==> config.mk <==
export PLATFORM = asap7
export DESIGN_NAME = substitute
export DESIGN_NICKNAME = d
export VERILOG_FILES = /design/src/rtl/substitute.sv
export SDC_FILE = /design/constraint.sdc
export NUM_CORES = 1
export LEC_CHECK = 0
export ABC_AREA = 1
export BUFFER_PORTS_ARGS = -buffer_cell BUFx2_ASAP7_75t_R
export CAP_MARGIN = 10
export CELL_PAD_IN_SITES_DETAIL_PLACEMENT = 1
export CELL_PAD_IN_SITES_GLOBAL_PLACEMENT = 1
export CORE_UTILIZATION = 56
export CORNER = BC
export DETAILED_ROUTE_END_ITERATION = 6
export HOLD_SLACK_MARGIN = 3.0
export PLACE_DENSITY = 0.95
export SLEW_MARGIN = 20
export SYNTH_ARGS = -nofsm -noshare
export SYNTH_HDL_FRONTEND = slang
export SYNTH_SLANG_ARGS = --single-unit
==> constraint.sdc <==
# times in ps, capacitances in fF
create_clock -name clk -period 2350 [get_ports clk]
set_clock_uncertainty 10 [all_clocks]
set_input_delay 470 -clock clk [delete_from_list [all_inputs] [get_ports clk]]
set_output_delay 470 -clock clk [all_outputs]
set_load 3 [all_outputs]
==> src/rtl/substitute.sv <==
// substitute: registered AES S-box (forward or inverse), one byte per clock.
// The table is computed as GF(2^8) inversion plus affine transform rather than stored.
module substitute #(
  parameter bit INVERSE = 1'b0
) (
  input  logic       clk,
  input  logic       rst,
  input  logic       in_valid,
  input  logic [7:0] in_byte,
  output logic       out_valid,
  output logic [7:0] out_byte
);
  function automatic logic [7:0] gmul(input logic [7:0] a, input logic [7:0] b);
    logic [7:0] p, t;
    p = 8'h00;
    t = a;
    for (int i = 0; i < 8; i++) begin
      p = b[i] ? p ^ t : p;
      t = {t[6:0], 1'b0} ^ (t[7] ? 8'h1b : 8'h00);
    end
    return p;
  endfunction
  // x^254 = product of x^(2^k) for k = 1..7; yields 0 for x = 0 as required
  function automatic logic [7:0] ginv(input logic [7:0] x);
    logic [7:0] s, r;
    s = x;
    r = 8'h01;
    for (int k = 1; k < 8; k++) begin
      s = gmul(s, s);
      r = gmul(r, s);
    end
    return r;
  endfunction
  function automatic logic [7:0] rotl(input logic [7:0] v, input int n);
    logic [15:0] d;
    d = {v, v} << n;
    return d[15:8];
  endfunction
  function automatic logic [7:0] affine(input logic [7:0] b);
    return b ^ rotl(b, 1) ^ rotl(b, 2) ^ rotl(b, 3) ^ rotl(b, 4) ^ 8'h63;
  endfunction
  function automatic logic [7:0] inv_affine(input logic [7:0] s);
    return rotl(s, 1) ^ rotl(s, 3) ^ rotl(s, 6) ^ 8'h05;
  endfunction
  logic [7:0] mapped;
  always_comb mapped = INVERSE ? ginv(inv_affine(in_byte)) : affine(ginv(in_byte));
  always_ff @(posedge clk or posedge rst)
    if (rst) begin
      out_valid <= 1'b0;
      out_byte  <= 8'h00;
    end else begin
      out_valid <= in_valid;
      if (in_valid) out_byte <= mapped;
    end
endmodule

==> asap7_excerpts/config.mk <==
# From asap7/config.mk (excerpt)
# The design's config.mk overrides what is set with ?=.
export DONT_USE_CELLS          = *x1p*_ASAP7* *xp*_ASAP7*
export DONT_USE_CELLS          += SDF* ICG*
export PLACE_DENSITY ?= 0.60
export MIN_ROUTING_LAYER       ?= M2
export MIN_CLK_ROUTING_LAYER   ?= M4
export MAX_ROUTING_LAYER       ?= M7
==> asap7_excerpts/tech.lef <==
# From asap7/lef/asap7_tech_1x_201209.lef (excerpt)
LAYER M2
  TYPE ROUTING ;
  DIRECTION HORIZONTAL ;
  WIDTH 0.018 ;
  PITCH 0.045 0.036 ;
END M2
LAYER M3
  TYPE ROUTING ;
  DIRECTION VERTICAL ;
  PITCH 0.036 ;
  WIDTH 0.018 ;
END M3
LAYER M4
  TYPE ROUTING ;
  DIRECTION HORIZONTAL ;
  PITCH 0.048 ;
  WIDTH 0.024 ;
END M4
LAYER M5
  TYPE ROUTING ;
  DIRECTION VERTICAL ;
  PITCH 0.048 ;
  WIDTH 0.024 ;
END M5
LAYER M6
  TYPE ROUTING ;
  DIRECTION HORIZONTAL ;
  PITCH 0.064 ;
  WIDTH 0.032 ;
END M6
LAYER M7
  TYPE ROUTING ;
  DIRECTION VERTICAL ;
  PITCH 0.064 ;
  WIDTH 0.032 ;
  TYPE ROUTING ;
  DIRECTION VERTICAL ;
END M7
# From asap7/lef/asap7sc7p5t_28_R_1x_220121a.lef (excerpt)
SITE asap7sc7p5t
  CLASS CORE ;
  SIZE 0.054 BY 0.270 ;
END asap7sc7p5t
==> asap7_excerpts/setRC.tcl <==
# From asap7/setRC.tcl (excerpt)
# Resistance in kohm and capacitance in fF, per um of wire. Final timing uses extracted values instead.
set_layer_rc -layer M2 -resistance 4.62311E-02 -capacitance 1.84542E-01
set_layer_rc -layer M3 -resistance 3.63251E-02 -capacitance 1.53955E-01
set_layer_rc -layer M4 -resistance 2.03083E-02 -capacitance 1.89434E-01
set_layer_rc -layer M5 -resistance 1.93005E-02 -capacitance 1.71593E-01
set_layer_rc -layer M6 -resistance 1.18619E-02 -capacitance 1.76146E-01
set_layer_rc -layer M7 -resistance 1.25311E-02 -capacitance 1.47030E-01
set_wire_rc -signal -resistance 3.23151E-02 -capacitance 1.73323E-01
set_wire_rc -clock -resistance 5.13971E-02 -capacitance 1.44549E-01
==> asap7_excerpts/cells.lib <==
/* Parts of the Liberty data used for synthesis and timing (excerpt, values as in the source). It
   holds, for a selection of cell families, the type with the most instances after synthesis (run
   1). Some cells of the worst setup path after synthesis (run 1) are included. Delay tables are
   given for some arcs of that path. Further tables are examples, with their first few index points
   only. Units and nominal conditions, the same in each file, are given once. Other cells,
   attributes and tables are omitted. */
/* asap7/lib/NLDM/asap7sc7p5t_AO_RVT_FF_nldm_211120.lib.gz */
library (asap7sc7p5t_AO_RVT_FF_nldm_211120) {
  delay_model : table_lookup;
  capacitive_load_unit (1,ff);
  leakage_power_unit : "1pW";
  time_unit : "1ps";
  voltage_unit : "1V";
  input_threshold_pct_fall : 50;
  input_threshold_pct_rise : 50;
  nom_temperature : 0;
  nom_voltage : 0.77;
  output_threshold_pct_fall : 50;
  output_threshold_pct_rise : 50;
  slew_lower_threshold_pct_fall : 10;
  slew_lower_threshold_pct_rise : 10;
  slew_upper_threshold_pct_fall : 90;
  slew_upper_threshold_pct_rise : 90;
  operating_conditions (PVT_0P77V_0C) {
    process : 1;
    temperature : 0;
    voltage : 0.77;
  }
  cell (AOI21x1_ASAP7_75t_R) {
    area : 0.11664;
    leakage_power () {
      value : 80.7926;
    }
    pin (Y) {
      direction : output;
      function : "(!A1 * !B) + (!A2 * !B)";
    }
    pin (A1) {
      direction : input;
      capacitance : 1.23979;
    }
    pin (A2) {
      direction : input;
      capacitance : 1.08977;
    }
    pin (B) {
      direction : input;
      capacitance : 1.24162;
    }
  }
}
/* asap7/lib/NLDM/asap7sc7p5t_OA_RVT_FF_nldm_211120.lib.gz */
library (asap7sc7p5t_OA_RVT_FF_nldm_211120) {
  cell (OAI21x1_ASAP7_75t_R) {
    area : 0.11664;
    leakage_power () {
      value : 91.5746;
    }
    pin (Y) {
      direction : output;
      function : "(!A1 * !A2) + (!B)";
    }
    pin (A1) {
      direction : input;
      capacitance : 1.23921;
    }
    pin (A2) {
      direction : input;
      capacitance : 1.07892;
    }
    pin (B) {
      direction : input;
      capacitance : 1.37889;
    }
  }
}
/* asap7/lib/NLDM/asap7sc7p5t_SIMPLE_RVT_FF_nldm_211120.lib.gz */
library (asap7sc7p5t_SIMPLE_RVT_FF_nldm_250407) {
  lu_table_template (delay_template_7x7) {
    variable_1 : input_net_transition;
    variable_2 : total_output_net_capacitance;
  }
  power_lut_template (power_template_7x7) {
    variable_1 : input_transition_time;
    variable_2 : total_output_net_capacitance;
  }
  cell (NAND2x1_ASAP7_75t_R) {
    area : 0.08748;
    cell_leakage_power : 73.0228;
    leakage_power () {
      value : 73.0228;
    }
    pin (Y) {
      direction : output;
      function : "(!A) + (!B)";
      timing () {
        related_pin : "A";
        timing_sense : negative_unate;
        timing_type : combinational;
        cell_rise (delay_template_7x7) {
          index_1 ("5, 10, 20, 40, 80, 160, 320");
          index_2 ("0.72, 1.44, 2.88, 5.76, 11.52, 23.04, 46.08");
          values ( \
            "7.75494, 9.7572, 13.6493, 21.2951, 36.4812, 66.7706, 127.311", \
            "9.39398, 11.4082, 15.3268, 23.0008, 38.2052, 68.507, 129.047", \
            "12.2943, 14.6909, 18.764, 26.4519, 41.6977, 72.0438, 132.584", \
            "16.4925, 19.5726, 24.8797, 33.49, 48.736, 79.0879, 139.679", \
            "22.6271, 26.6672, 33.6571, 44.9163, 62.784, 93.2773, 153.858", \
            "31.9254, 37.2873, 46.4897, 61.2265, 84.8613, 121.191, 182.38", \
            "47.13, 54.009, 65.6682, 85.2453, 116.418, 164.373, 238.201" \
          );
        }
      }
    }
    pin (A) {
      direction : input;
      capacitance : 1.07898;
    }
    pin (B) {
      direction : input;
      capacitance : 1.08055;
    }
  }
  cell (NOR2x1_ASAP7_75t_R) {
    area : 0.08748;
    cell_leakage_power : 45.8729;
    leakage_power () {
      value : 45.8729;
    }
    pin (Y) {
      direction : output;
      function : "(!A * !B)";
      timing () {
        related_pin : "B";
        timing_sense : negative_unate;
        timing_type : combinational;
        cell_fall (delay_template_7x7) {
          index_1 ("5, 10, 20, 40, 80, 160, 320");
          index_2 ("0.72, 1.44, 2.88, 5.76, 11.52, 23.04, 46.08");
          values ( \
            "5.76459, 7.58798, 11.061, 17.8188, 31.1867, 57.8425, 111.108", \
            "7.09374, 9.07232, 12.5792, 19.3799, 32.7821, 59.4597, 112.744", \
            "8.81029, 11.4265, 15.6103, 22.5113, 35.9617, 62.696, 115.993", \
            "11.1162, 14.5169, 20.0074, 28.5541, 42.3803, 69.1332, 122.453", \
            "14.1667, 18.6409, 25.8586, 37.1815, 54.4579, 82.1005, 135.469", \
            "18.2503, 24.149, 33.5791, 48.4299, 71.3225, 106.142, 161.47", \
            "23.5388, 31.4111, 43.8414, 63.4648, 93.5587, 139.744, 209.659" \
          );
        }
      }
    }
    pin (A) {
      direction : input;
      capacitance : 1.08944;
    }
    pin (B) {
      direction : input;
      capacitance : 1.10419;
    }
  }
  cell (XOR2x2_ASAP7_75t_R) {
    area : 0.16038;
    cell_leakage_power : 157.72;
    leakage_power () {
      value : 157.72;
    }
    pin (Y) {
      direction : output;
      function : "(A * !B) + (!A * B)";
      internal_power () {
        related_pin : "B";
        rise_power (power_template_7x7) {
          index_1 ("5, 10");
          index_2 ("1.44, 2.88");
          values ( \
            "1.3127, 1.32641", \
            "1.30027, 1.31675" \
          );
        }
      }
    }
    pin (A) {
      direction : input;
      capacitance : 0.995826;
    }
    pin (B) {
      direction : input;
      capacitance : 1.08174;
    }
  }
}
# The excerpt's cells in the synthesized netlist (run 1)

Cells by type:

| cell             | count | area of all instances (sq um) |
|---|---|---|
| NAND2x1          | 565   | 49.426 |
| NOR2x1           | 464   | 40.591 |
| OAI21x1          | 430   | 50.155 |
| XOR2x2           | 425   | 68.162 |
| AOI21x1          | 392   | 45.723 |
| other types (24) | 767   | 84.856 |
| all cells        | 3043  | 338.912 |

# Worst setup path after synthesis (run 1), arc by arc

Ideal clock, no wire load.

Path kind: input to register
Input arrival: 470.0 ps

Arc by arc:

| cell            | arc   | edge in and out | input slew (ps) | fanout | load (fF) | arc delay (ps) |
|---|---|---|---|---|---|---|
| BUFx3           | A->Y  | rise->rise      | 0.0             | 8      | 7.98      | 16.7 |
| XOR2x2          | B->Y  | rise->rise      | 19.0            | 3      | 3.08      | 31.0 |
| XOR2x2          | A->Y  | rise->rise      | 13.9            | 10     | 10.89     | 40.2 |
| XOR2x2          | B->Y  | rise->rise      | 36.3            | 9      | 9.06      | 43.6 |
| NOR2x1          | B->Y  | rise->fall      | 31.2            | 2      | 1.91      | 14.8 |
| XOR2x2          | A->Y  | fall->rise      | 17.0            | 2      | 2.18      | 28.1 |
| NOR2x1          | B->Y  | rise->fall      | 11.3            | 2      | 2.31      | 11.6 |
| NOR2x1          | A->Y  | fall->rise      | 16.4            | 5      | 5.66      | 22.5 |
| NOR2x1          | B->Y  | rise->fall      | 36.5            | 3      | 3.98      | 22.4 |
| INVx2           | A->Y  | fall->rise      | 35.1            | 2      | 2.71      | 13.6 |
| OAI21x1         | B->Y  | rise->fall      | 16.4            | 1      | 1.05      | 9.8 |
| NAND2x1         | A->Y  | fall->rise      | 13.2            | 3      | 3.10      | 17.0 |
| [46 not listed] | n/a   | n/a             | n/a             | n/a    | n/a       | n/a |
| AND2x4          | A->Y  | fall->fall      | 30.8            | 2      | 2.13      | 21.4 |
| NOR2x1          | A->Y  | fall->rise      | 7.0             | 2      | 1.92      | 10.5 |
| INVx1           | A->Y  | rise->fall      | 17.4            | 1      | 1.42      | 9.5 |
| NAND3x1         | A->Y  | fall->rise      | 11.4            | 1      | 1.08      | 10.2 |
| NAND2x1         | B->Y  | rise->fall      | 17.7            | 1      | 1.00      | 8.1 |
| XOR2x2          | A->Y  | fall->rise      | 10.3            | 1      | 1.01      | 24.3 |
| XNOR2x2         | B->Y  | rise->fall      | 7.8             | 4      | 4.69      | 30.5 |
| INVx2           | A->Y  | fall->rise      | 16.5            | 3      | 3.54      | 11.3 |
| OAI21x1         | B->Y  | rise->fall      | 14.3            | 1      | 1.05      | 9.4 |
| NAND2x1         | A->Y  | fall->rise      | 11.2            | 2      | 1.84      | 12.9 |
| XOR2x2          | A->Y  | rise->fall      | 16.8            | 1      | 1.08      | 21.8 |
| OAI21x1         | A2->Y | fall->rise      | 7.7             | 1      | 0.62      | 8.0 |

Data arrival time: 1779.9 ps
Data required time: 2324.6 ps
Path slack: 544.7 ps

==> results.cfg, run 1 <==
[routing]
vias = 25707
post-route-drc-count = 0
first_pass_iters = 4
vias_per_cell = 8.05
totalWireLength_um = 8550
drt-initial-drc-count = 301
routed-wl-m4_um = 654
antenna_left = 0
detailroute.wirelength.m3_um = 4880
m2_wl_um = 2890
wire_per_inst_um = 2.68

[clock_tree]
cts_inserted_buffers = 3
max-clock-path-buffers = 2
insertion_delay_ps = 32
post_cts.repair.setup_buffers = 0
h-tree-depth = 1
cts.repair.resized = 0
clkSlewWorstSetupHoldPaths_ps = 8
cts_hold_repair.buffers = 0
cts_num_sinks = 9
tritoncts = done
cts_root_buf = BUFx8

[run_status]
status = complete, no violations

[yosys]
syn-mean-instance-area_sq_um = 0.111
count_of_distinct_cell_types_in_the_synthesized_netlist = 29
synth.ff_latch_count = 9
synth_sequential_area_ratio_pct = 1.01
netlist_instances = 3043
synth_area_sq_um = 339
yosysWarningCount = 1

[run]
max_cap_viol_count = 0

[worst_setup_path]
crit_slowest_cell = NOR2x1
crit_required_ps = 2358
rr_worst_depth = 3
timing.critical_path.mode_cell = NAND2x1
timing.rr.end = out_byte[0]$_DFFE_PP0P_
r2r_slack_ps = 2255
timing.critical_path.arrival_ps = 2119
critical_path_peak_fanout = 20
timing_worst_setup_path_type = in2reg
cp-start-kind = input pin
rr_startpoint = out_byte[0]$_DFFE_PP0P_
critical_path.max_stage_delay_ps = 62
end_kind = flip-flop

[placement]
detailedPlacementHpwl_um = 7450
post-place-ws_ps = 236
numPortBuffers = 19
routability_congestion = 0.627

[global_route]
grt_pass1_vias = 25243
overflow = 0
groute.usage.overall_pct = 14.3
first_pass_grt_wire_length_um = 13200
grt_max_degree = 21

[finish]
layout.cells.most_common = NAND2x1
regArea_sq_um = 3.41
final_nets = 3024
num_antenna_cells = 0
post_route_cells_drive_above_1_share_pct = 24.7
multiInputGateArea_sq_um = 320
syn2layout_area_growth_pct = 0.658
fillerInstances = 4533
layout.cells.most_common_list = NAND2x1, NOR2x1, OAI21x1, XOR2x2, AOI21x1

[hold_path]
whs_path_depth = 3
worstHoldEndpoint = out_byte[3]$_DFFE_PP0P_
hold_path_startpoint = out_byte[3]$_DFFE_PP0P_
min-delay-path-class = reg2reg

[floorplan]
fp.dieW_um = 26.6
chip_height_um = 26.6
num_rows = 90
total_core_area_sq_um = 597
initial_standard_cell_utilization_of_the_core_pct = 56.8
design.portCount = 20
die_area_sq_um = 708

[timing]
post-route-period-util_pct = 89.8
unrepaired_setup_endpoints_after_global_routing = false
final-hold-violation-count = 0
clock.fmax_mhz = 474
slew_violations = 0
post-route-worst-setup-slack_ps = 239
finalSetupTns_ps = 0
worst-slew-pin-transition_ps = 171
finalCriticalPeriod_ps = 2111
slew_headroom_pct = 46.7
timing.final.setup_violations = 0
==> synthesized netlist by cell type <==
| cell | instances | area, sq um |
|---|---|---|
| XNOR2x2 | 144 | 23.1 |
| NAND3x1 | 95 | 15.2 |
| NAND2x1 | 565 | 49.4 |
| NOR3x1 | 30 | 4.81 |
| XOR2x1 | 8 | 1.40 |
| BUFx6f | 7 | 1.02 |
| AOI21x1 | 392 | 45.7 |
| AND2x4 | 1 | 0.146 |
| DFFASRHQNx1 | 9 | 3.41 |
| AND3x1 | 14 | 1.22 |
| BUFx3 | 11 | 0.962 |
| INVx1 | 208 | 9.10 |
| INVx2 | 17 | 0.991 |
| AOI22x1 | 1 | 0.146 |
| XNOR2x1 | 1 | 0.175 |
| AO21x1 | 42 | 3.67 |
| OA21x2 | 12 | 1.22 |
| BUFx2 | 41 | 2.99 |
| AND2x2 | 41 | 3.59 |
| BUFx4f | 4 | 0.467 |
| OAI21x1 | 430 | 50.2 |
| AND3x2 | 1 | 0.102 |
| INVx3 | 4 | 0.292 |
| NOR2x1 | 464 | 40.6 |
| NOR2x2 | 28 | 4.08 |
| OR2x2 | 3 | 0.262 |
| TIEHIx1 | 1 | 0.0437 |
| NAND2x2 | 44 | 6.42 |
| XOR2x2 | 425 | 68.2 |
==> worst max-delay path, delay by kind of cell <==
family          cells  cell delay (ps)
compound gates     15              232
xor+xnor           14              531
buf+inv             7              146
simple gates       28              687
==> cell families (layout without fill, tap and decap cells) <==
group                     Yosys count  in the layout  share of synthesized area (%)
buffers and inverters             292            253                           4.67
other                               1              9                         0.0129
AOI/OAI and AO/OA                 877            877                           29.8
DFF                                 9              9                           1.01
xor gates and xnor gates          578            578                           27.4
and+or+nand+nor                  1286           1286                           37.1
==> how the worst max path moves through the flow <==
stage | cells after the start | slack [ps] | startpoint | endpoint
2_1_floorplan | 70 | 545 | in_byte[1] | out_byte[7]$_DFFE_PP0P_
3_3_place_gp | 66 | 280 | in_byte[6] | out_byte[7]$_DFFE_PP0P_
3_5_place_dp | 64 | 236 | in_byte[6] | out_byte[6]$_DFFE_PP0P_
4_1_cts | 64 | 268 | in_byte[6] | out_byte[6]$_DFFE_PP0P_
5_1_grt | 68 | 196 | in_byte[6] | out_byte[7]$_DFFE_PP0P_
6_report | 64 | 239 | in_byte[6] | out_byte[6]$_DFFE_PP0P_
==> flip-flops by register name, summed over array words and instances (netlist names) <==
register	flops
out_valid	1
out_byte	8
==> final cells by class <==
cell class	instances	share of cell area, %
well taps	180	1.54
clock buffers	4	0.175
tie cells	9	0.115
flip-flops and latches	9	1.00
multi-input cells	2741	93.7
inverters	229	3.04
repair buffers	20	0.432
==> metal layers <==
layer  global-route usage [%]  vias up
M5                       1.39        2
M2                       30.1    14616
M4                       1.31      103
M6                     0.0264        0
M3                       35.0     1217
M1                          -     9769
M7                          0        -
==> per-stage QoR <==
step | instance area (sq um) | utilization [%] | hold WS, ps | cells
finish | 341 | 57.1 | 38.7 | 3192
global route | 341 | 57.1 | 40.2 | 3192
CTS | 341 | 57.1 | 38.7 | 3192
detailed placement | 341 | 57.0 | 37.6 | 3188
global placement | 341 | 57.0 | 37.0 | 3188
floorplan | 339 | - | 38.0 | 3051
Power of run 1 is left out: the tool's default activity adds up to more than one toggle a clock period on the data nets, which glitch-free logic cannot reach.
==> run 2, diff against run 1 <==
CELL_PAD_IN_SITES_DETAIL_PLACEMENT = unset   (was 1)
CELL_PAD_IN_SITES_GLOBAL_PLACEMENT = unset   (was 1)
CORE_UTILIZATION = 60   (was 56)
PLACE_DENSITY = 0.86   (was 0.95)
SETUP_SLACK_MARGIN = 20.0   (was unset)
==> run 2 against run 1 <==
Against the previous run: core utilization rose by 4.1 points; final cell count shrank 0.19%; non-clock buffer count unchanged; hold slack worse by 0.80 ps; routed wire length down 14%; clock-buffer cell count did not move; flip-flop and latch count unchanged; critical path depth decreased by 1; global-route usage decreased by 1.2 points; register-to-register slack is essentially flat; first-iteration DRC count rose by 24%; critical endpoint is now out_byte[5]$_DFFE_PP0P_.
==> results.cfg, run 2 (synthesis gave the netlist of run 1 again) <==
[run_status]
status = complete, no violations

[clock_tree]
cts_num_sinks = 9
cts_root_buf = BUFx8
cts_hold_repair.buffers = 0
tritoncts = done
max-clock-path-buffers = 2
clkSlewWorstSetupHoldPaths_ps = 8
h-tree-depth = 1
insertion_delay_ps = 32
cts_inserted_buffers = 3
post_cts.repair.setup_buffers = 0
cts.repair.resized = 0

[routing]
detailroute.wirelength.m3_um = 3980
vias_per_cell = 7.88
antenna_left = 0
vias = 25119
routed-wl-m4_um = 708
wire_per_inst_um = 2.30
m2_wl_um = 2480
drt-initial-drc-count = 372
post-route-drc-count = 0
totalWireLength_um = 7320
first_pass_iters = 4

[worst_setup_path]
worst_path_dominant_cell_family = simple AND/OR/NAND/NOR gates
end_kind = flip-flop
critical_path.max_stage_delay_ps = 100
critical_path_peak_fanout = 20
timing_worst_setup_path_type = in2reg
timing.critical_path.mode_cell = NAND2x1
crit_slowest_cell = INVx1
cp-start-kind = input pin
crit_required_ps = 2358
cp_num_buf_inv = 6
timing.critical_path.arrival_ps = 2125

[floorplan]
design.portCount = 20
total_core_area_sq_um = 557
initial_standard_cell_utilization_of_the_core_pct = 60.9
fp.dieW_um = 25.8
die_area_sq_um = 664
num_rows = 87
chip_height_um = 25.8

[finish]
layout.cells.most_common = NAND2x1
post_route_cells_drive_above_1_share_pct = 24.7
layout.cells.most_common_list = NAND2x1, NOR2x1, OAI21x1, XOR2x2, AOI21x1
layout_top_registers = out_byte: 8 flops, out_valid: 1 flops
final_nets = 3024
largest_register_ff_count = 8
syn2layout_area_growth_pct = 0.607
register_ranked_first_by_flip_flop_count = out_byte
fillerInstances = 2755
num_antenna_cells = 0

[timing]
final-hold-violation-count = 0
slew_headroom_pct = 41.6
worst-slew-pin-transition_ps = 187
post-route-period-util_pct = 90.1
slew_violations = 0
finalCriticalPeriod_ps = 2117
timing.final.setup_violations = 0
clock.fmax_mhz = 472
unrepaired_setup_endpoints_after_global_routing = false
finalSetupTns_ps = 0

[global_route]
groute.usage.overall_pct = 13.1
first_pass_grt_wire_length_um = 11600
grt_pass1_vias = 23746
grt_max_degree = 21
overflow = 0

[placement]
detailedPlacementHpwl_um = 6310
routability_congestion = 0.633
numPortBuffers = 19

[hold_path]
min-delay-path-class = reg2reg

[run]
max_cap_viol_count = 0
## run 2: cell counts in the layout (fill, tap and decap cells not counted)
No cell type changed its count.
## run 2: final cells by class
type	count	area [sq um]	area share [%]
Tie cell	9	0.394	0.115
Timing Repair Buffer	20	1.47	0.432
Clock buffer	4	0.598	0.175
Multi-Input combinational cell	2741	320	93.7
Sequential cell	9	3.41	1.00
Tap cell	174	5.07	1.49
Inverter	229	10.4	3.04
## run 2: path summary, 6_finish.rpt
path	cells after the start	end	start	slack (ps)
min in group asynchronous	2	out_valid$_DFF_PP0_	rst	439
max in group asynchronous	2	out_byte[3]$_DFFE_PP0P_	rst	1881
hold reg to reg	3	out_byte[0]$_DFFE_PP0P_	out_byte[0]$_DFFE_PP0P_	38
setup reg to reg	3	out_byte[0]$_DFFE_PP0P_	out_byte[0]$_DFFE_PP0P_	2256
hold / removal	3	out_byte[0]$_DFFE_PP0P_	out_byte[0]$_DFFE_PP0P_	38
setup / recovery	63	out_byte[5]$_DFFE_PP0P_	in_byte[6]	233
## run 2: layer usage
metal  vias up  global-route usage [%]  share of wire, %
M1        9768                       -                 -
M2       13836                    29.2                34
M3        1394                    29.9                54
M4         119                    1.54               9.7
M5           2                    1.75               2.0
M6           0                       0             0.041
M7           -                       0                 0
## run 2: worst register-to-register path, delay by kind of cell, from the launching register on
kind | cells | stage delay (ps)
buffers and inverters | 1 | 12
AOI/OAI and AO/OA | 1 | 11
and+or+nand+nor | 1 | 10
DFF | 1 | 37
## run 2: per-stage QoR
step / cells / worst slack (ps) / hold WS, ps / cell area [sq um] / utilization (%)
after floorplan: 3051 / 545 / 38.0 / 339 / -
after global placement: 3182 / 253 / 36.8 / 340 / 61.1
after detailed placement: 3182 / 224 / 37.2 / 340 / 61.1
after CTS: 3186 / 256 / 37.6 / 341 / 61.2
after global routing: 3186 / 184 / 39.8 / 341 / 61.2
final: 3186 / 233 / 37.9 / 341 / 61.2
Power of run 2 is left out for the same reason.
==> run 3, diff against run 2 <==
CORE_ASPECT_RATIO = 0.5   (was unset)
==> run 3 against run 2 <==
Against the previous run: final cell count is 0.63% lower; sequential share of layout area is essentially flat; worst setup slack gained 26 ps; flip-flop and latch count unchanged; non-clock buffer count increased by 1; clock-buffer cell count did not move; first-iteration DRC count fell by 7.8%; register-to-register slack about the same; final area is 0.15% lower; largest cell class unchanged.
==> results.cfg, run 3 (synthesis gave the netlist of run 1 again) <==
[run_status]
status = complete, no violations

[finish]
layout.cells.most_common_list = NAND2x1, NOR2x1, OAI21x1, XOR2x2, AOI21x1
utilization_pct = 61.6
post_route_cells_drive_above_1_share_pct = 24.7
largest_register_ff_count = 8
syn2layout_area_growth_pct = 0.452
fillerInstances = 2856
final_nets = 3025
layout_top_registers = out_byte: 8 flops, out_valid: 1 flops
layout.cells.most_common = NAND2x1
register_ranked_first_by_flip_flop_count = out_byte
num_antenna_cells = 0

[clock_tree]
cts_hold_repair.buffers = 0
max-clock-path-buffers = 2
cts_inserted_buffers = 3
cts_root_buf = BUFx8
cts.repair.resized = 0
clkSlewWorstSetupHoldPaths_ps = 8
tritoncts = done
h-tree-depth = 1
insertion_delay_ps = 32
post_cts.repair.setup_buffers = 0
cts_num_sinks = 9

[floorplan]
total_core_area_sq_um = 552
initial_standard_cell_utilization_of_the_core_pct = 61.4
design.portCount = 20
fp.dieW_um = 35.6
die_area_sq_um = 670
chip_height_um = 18.8
num_rows = 61

[worst_setup_path]
end_kind = flip-flop
timing.critical_path.mode_cell = XOR2x2
worst_path_dominant_cell_family = simple AND/OR/NAND/NOR gates
cp-start-kind = input pin
r2r_slack_ps = 2256
timing.critical_path.arrival_ps = 2099
timing_worst_setup_path_type = in2reg
critical_path_peak_fanout = 17
crit_slowest_cell = NAND2x1
cp_num_buf_inv = 4
crit_required_ps = 2358
critical_path.max_stage_delay_ps = 69

[timing]
timing.final.setup_violations = 0
finalCriticalPeriod_ps = 2091
slew_violations = 0
unrepaired_setup_endpoints_after_global_routing = false
clock.fmax_mhz = 478
slew_headroom_pct = 48.2
finalSetupTns_ps = 0
post-route-period-util_pct = 89.0
final-hold-violation-count = 0
worst-slew-pin-transition_ps = 166

[global_route]
groute.usage.overall_pct = 13.1
grt_pass1_vias = 23033
first_pass_grt_wire_length_um = 11500
grt_max_degree = 20
overflow = 0

[routing]
vias = 25402
drt-initial-drc-count = 343
antenna_left = 0
post-route-drc-count = 0
wire_per_inst_um = 2.29
vias_per_cell = 8.02
totalWireLength_um = 7270
first_pass_iters = 4

[hold_path]
min-delay-path-class = reg2reg

[run]
max_cap_viol_count = 0

[placement]
detailedPlacementHpwl_um = 6320
routability_congestion = 0.644
numPortBuffers = 19
==> run 3: changes by cell type in the layout (fill, tap and decap cells not counted), sizes merged <==
| cell | before | now |
|---|---|---|
| BUF | 24 | 25 |
==> run 3: through the flow <==
step	setup slack (ps)	cells	cell area (sq um)	hold WS [ps]
floorplan	545	3051	339	38.0
global placement	270	3162	340	36.8
detailed placement	256	3162	340	37.5
CTS	287	3166	340	37.8
global route	212	3166	340	38.2
finish	259	3166	340	37.5
==> run 3: worst reg2reg max path, delay by kind of cell, from the launching register on <==
family	cells	stage delay, ps
DFF	1	37
AOI/OAI and AO/OA	1	11
and+or+nand+nor	1	11
buffers and inverters	1	12
==> run 3: layout make-up <==
type / instances / area (sq um) / share of cell area (%)
clock buffers: 4 / 0.598 / 0.176
flip-flops and latches: 9 / 3.41 / 1.00
tie cells: 9 / 0.394 / 0.116
repair buffers: 21 / 1.56 / 0.458
well taps: 153 / 4.46 / 1.31
multi-input cells: 2741 / 320 / 93.9
inverters: 229 / 10.4 / 3.05
==> run 3: worst paths after layout <==
check | from | to | cells past startpoint
worst max-delay path | in_byte[7] | out_byte[5]$_DFFE_PP0P_ | 62
worst min-delay path | out_byte[3]$_DFFE_PP0P_ | out_byte[3]$_DFFE_PP0P_ | 3
worst max register to register | out_byte[0]$_DFFE_PP0P_ | out_byte[0]$_DFFE_PP0P_ | 3
worst min register to register | out_byte[3]$_DFFE_PP0P_ | out_byte[3]$_DFFE_PP0P_ | 3
max in group asynchronous | rst | out_byte[0]$_DFFE_PP0P_ | 2
min in group asynchronous | rst | out_valid$_DFF_PP0_ | 2
==> run 3: per-layer routing <==
layer / share of wire [%] / wire (um) / vias up / global-route usage, %
M4: 14 / 984 / 71 / 2.80
M1: - / - / 9773 / -
M5: 0.56 / 41 / 5 / 0.475
M7: 0 / 0 / - / 0
M3: 49 / 3590 / 1642 / 27.5
M6: 0.11 / 8 / 0 / 0
M2: 36 / 2640 / 13911 / 31.9
Power of run 3 is left out for the same reason.
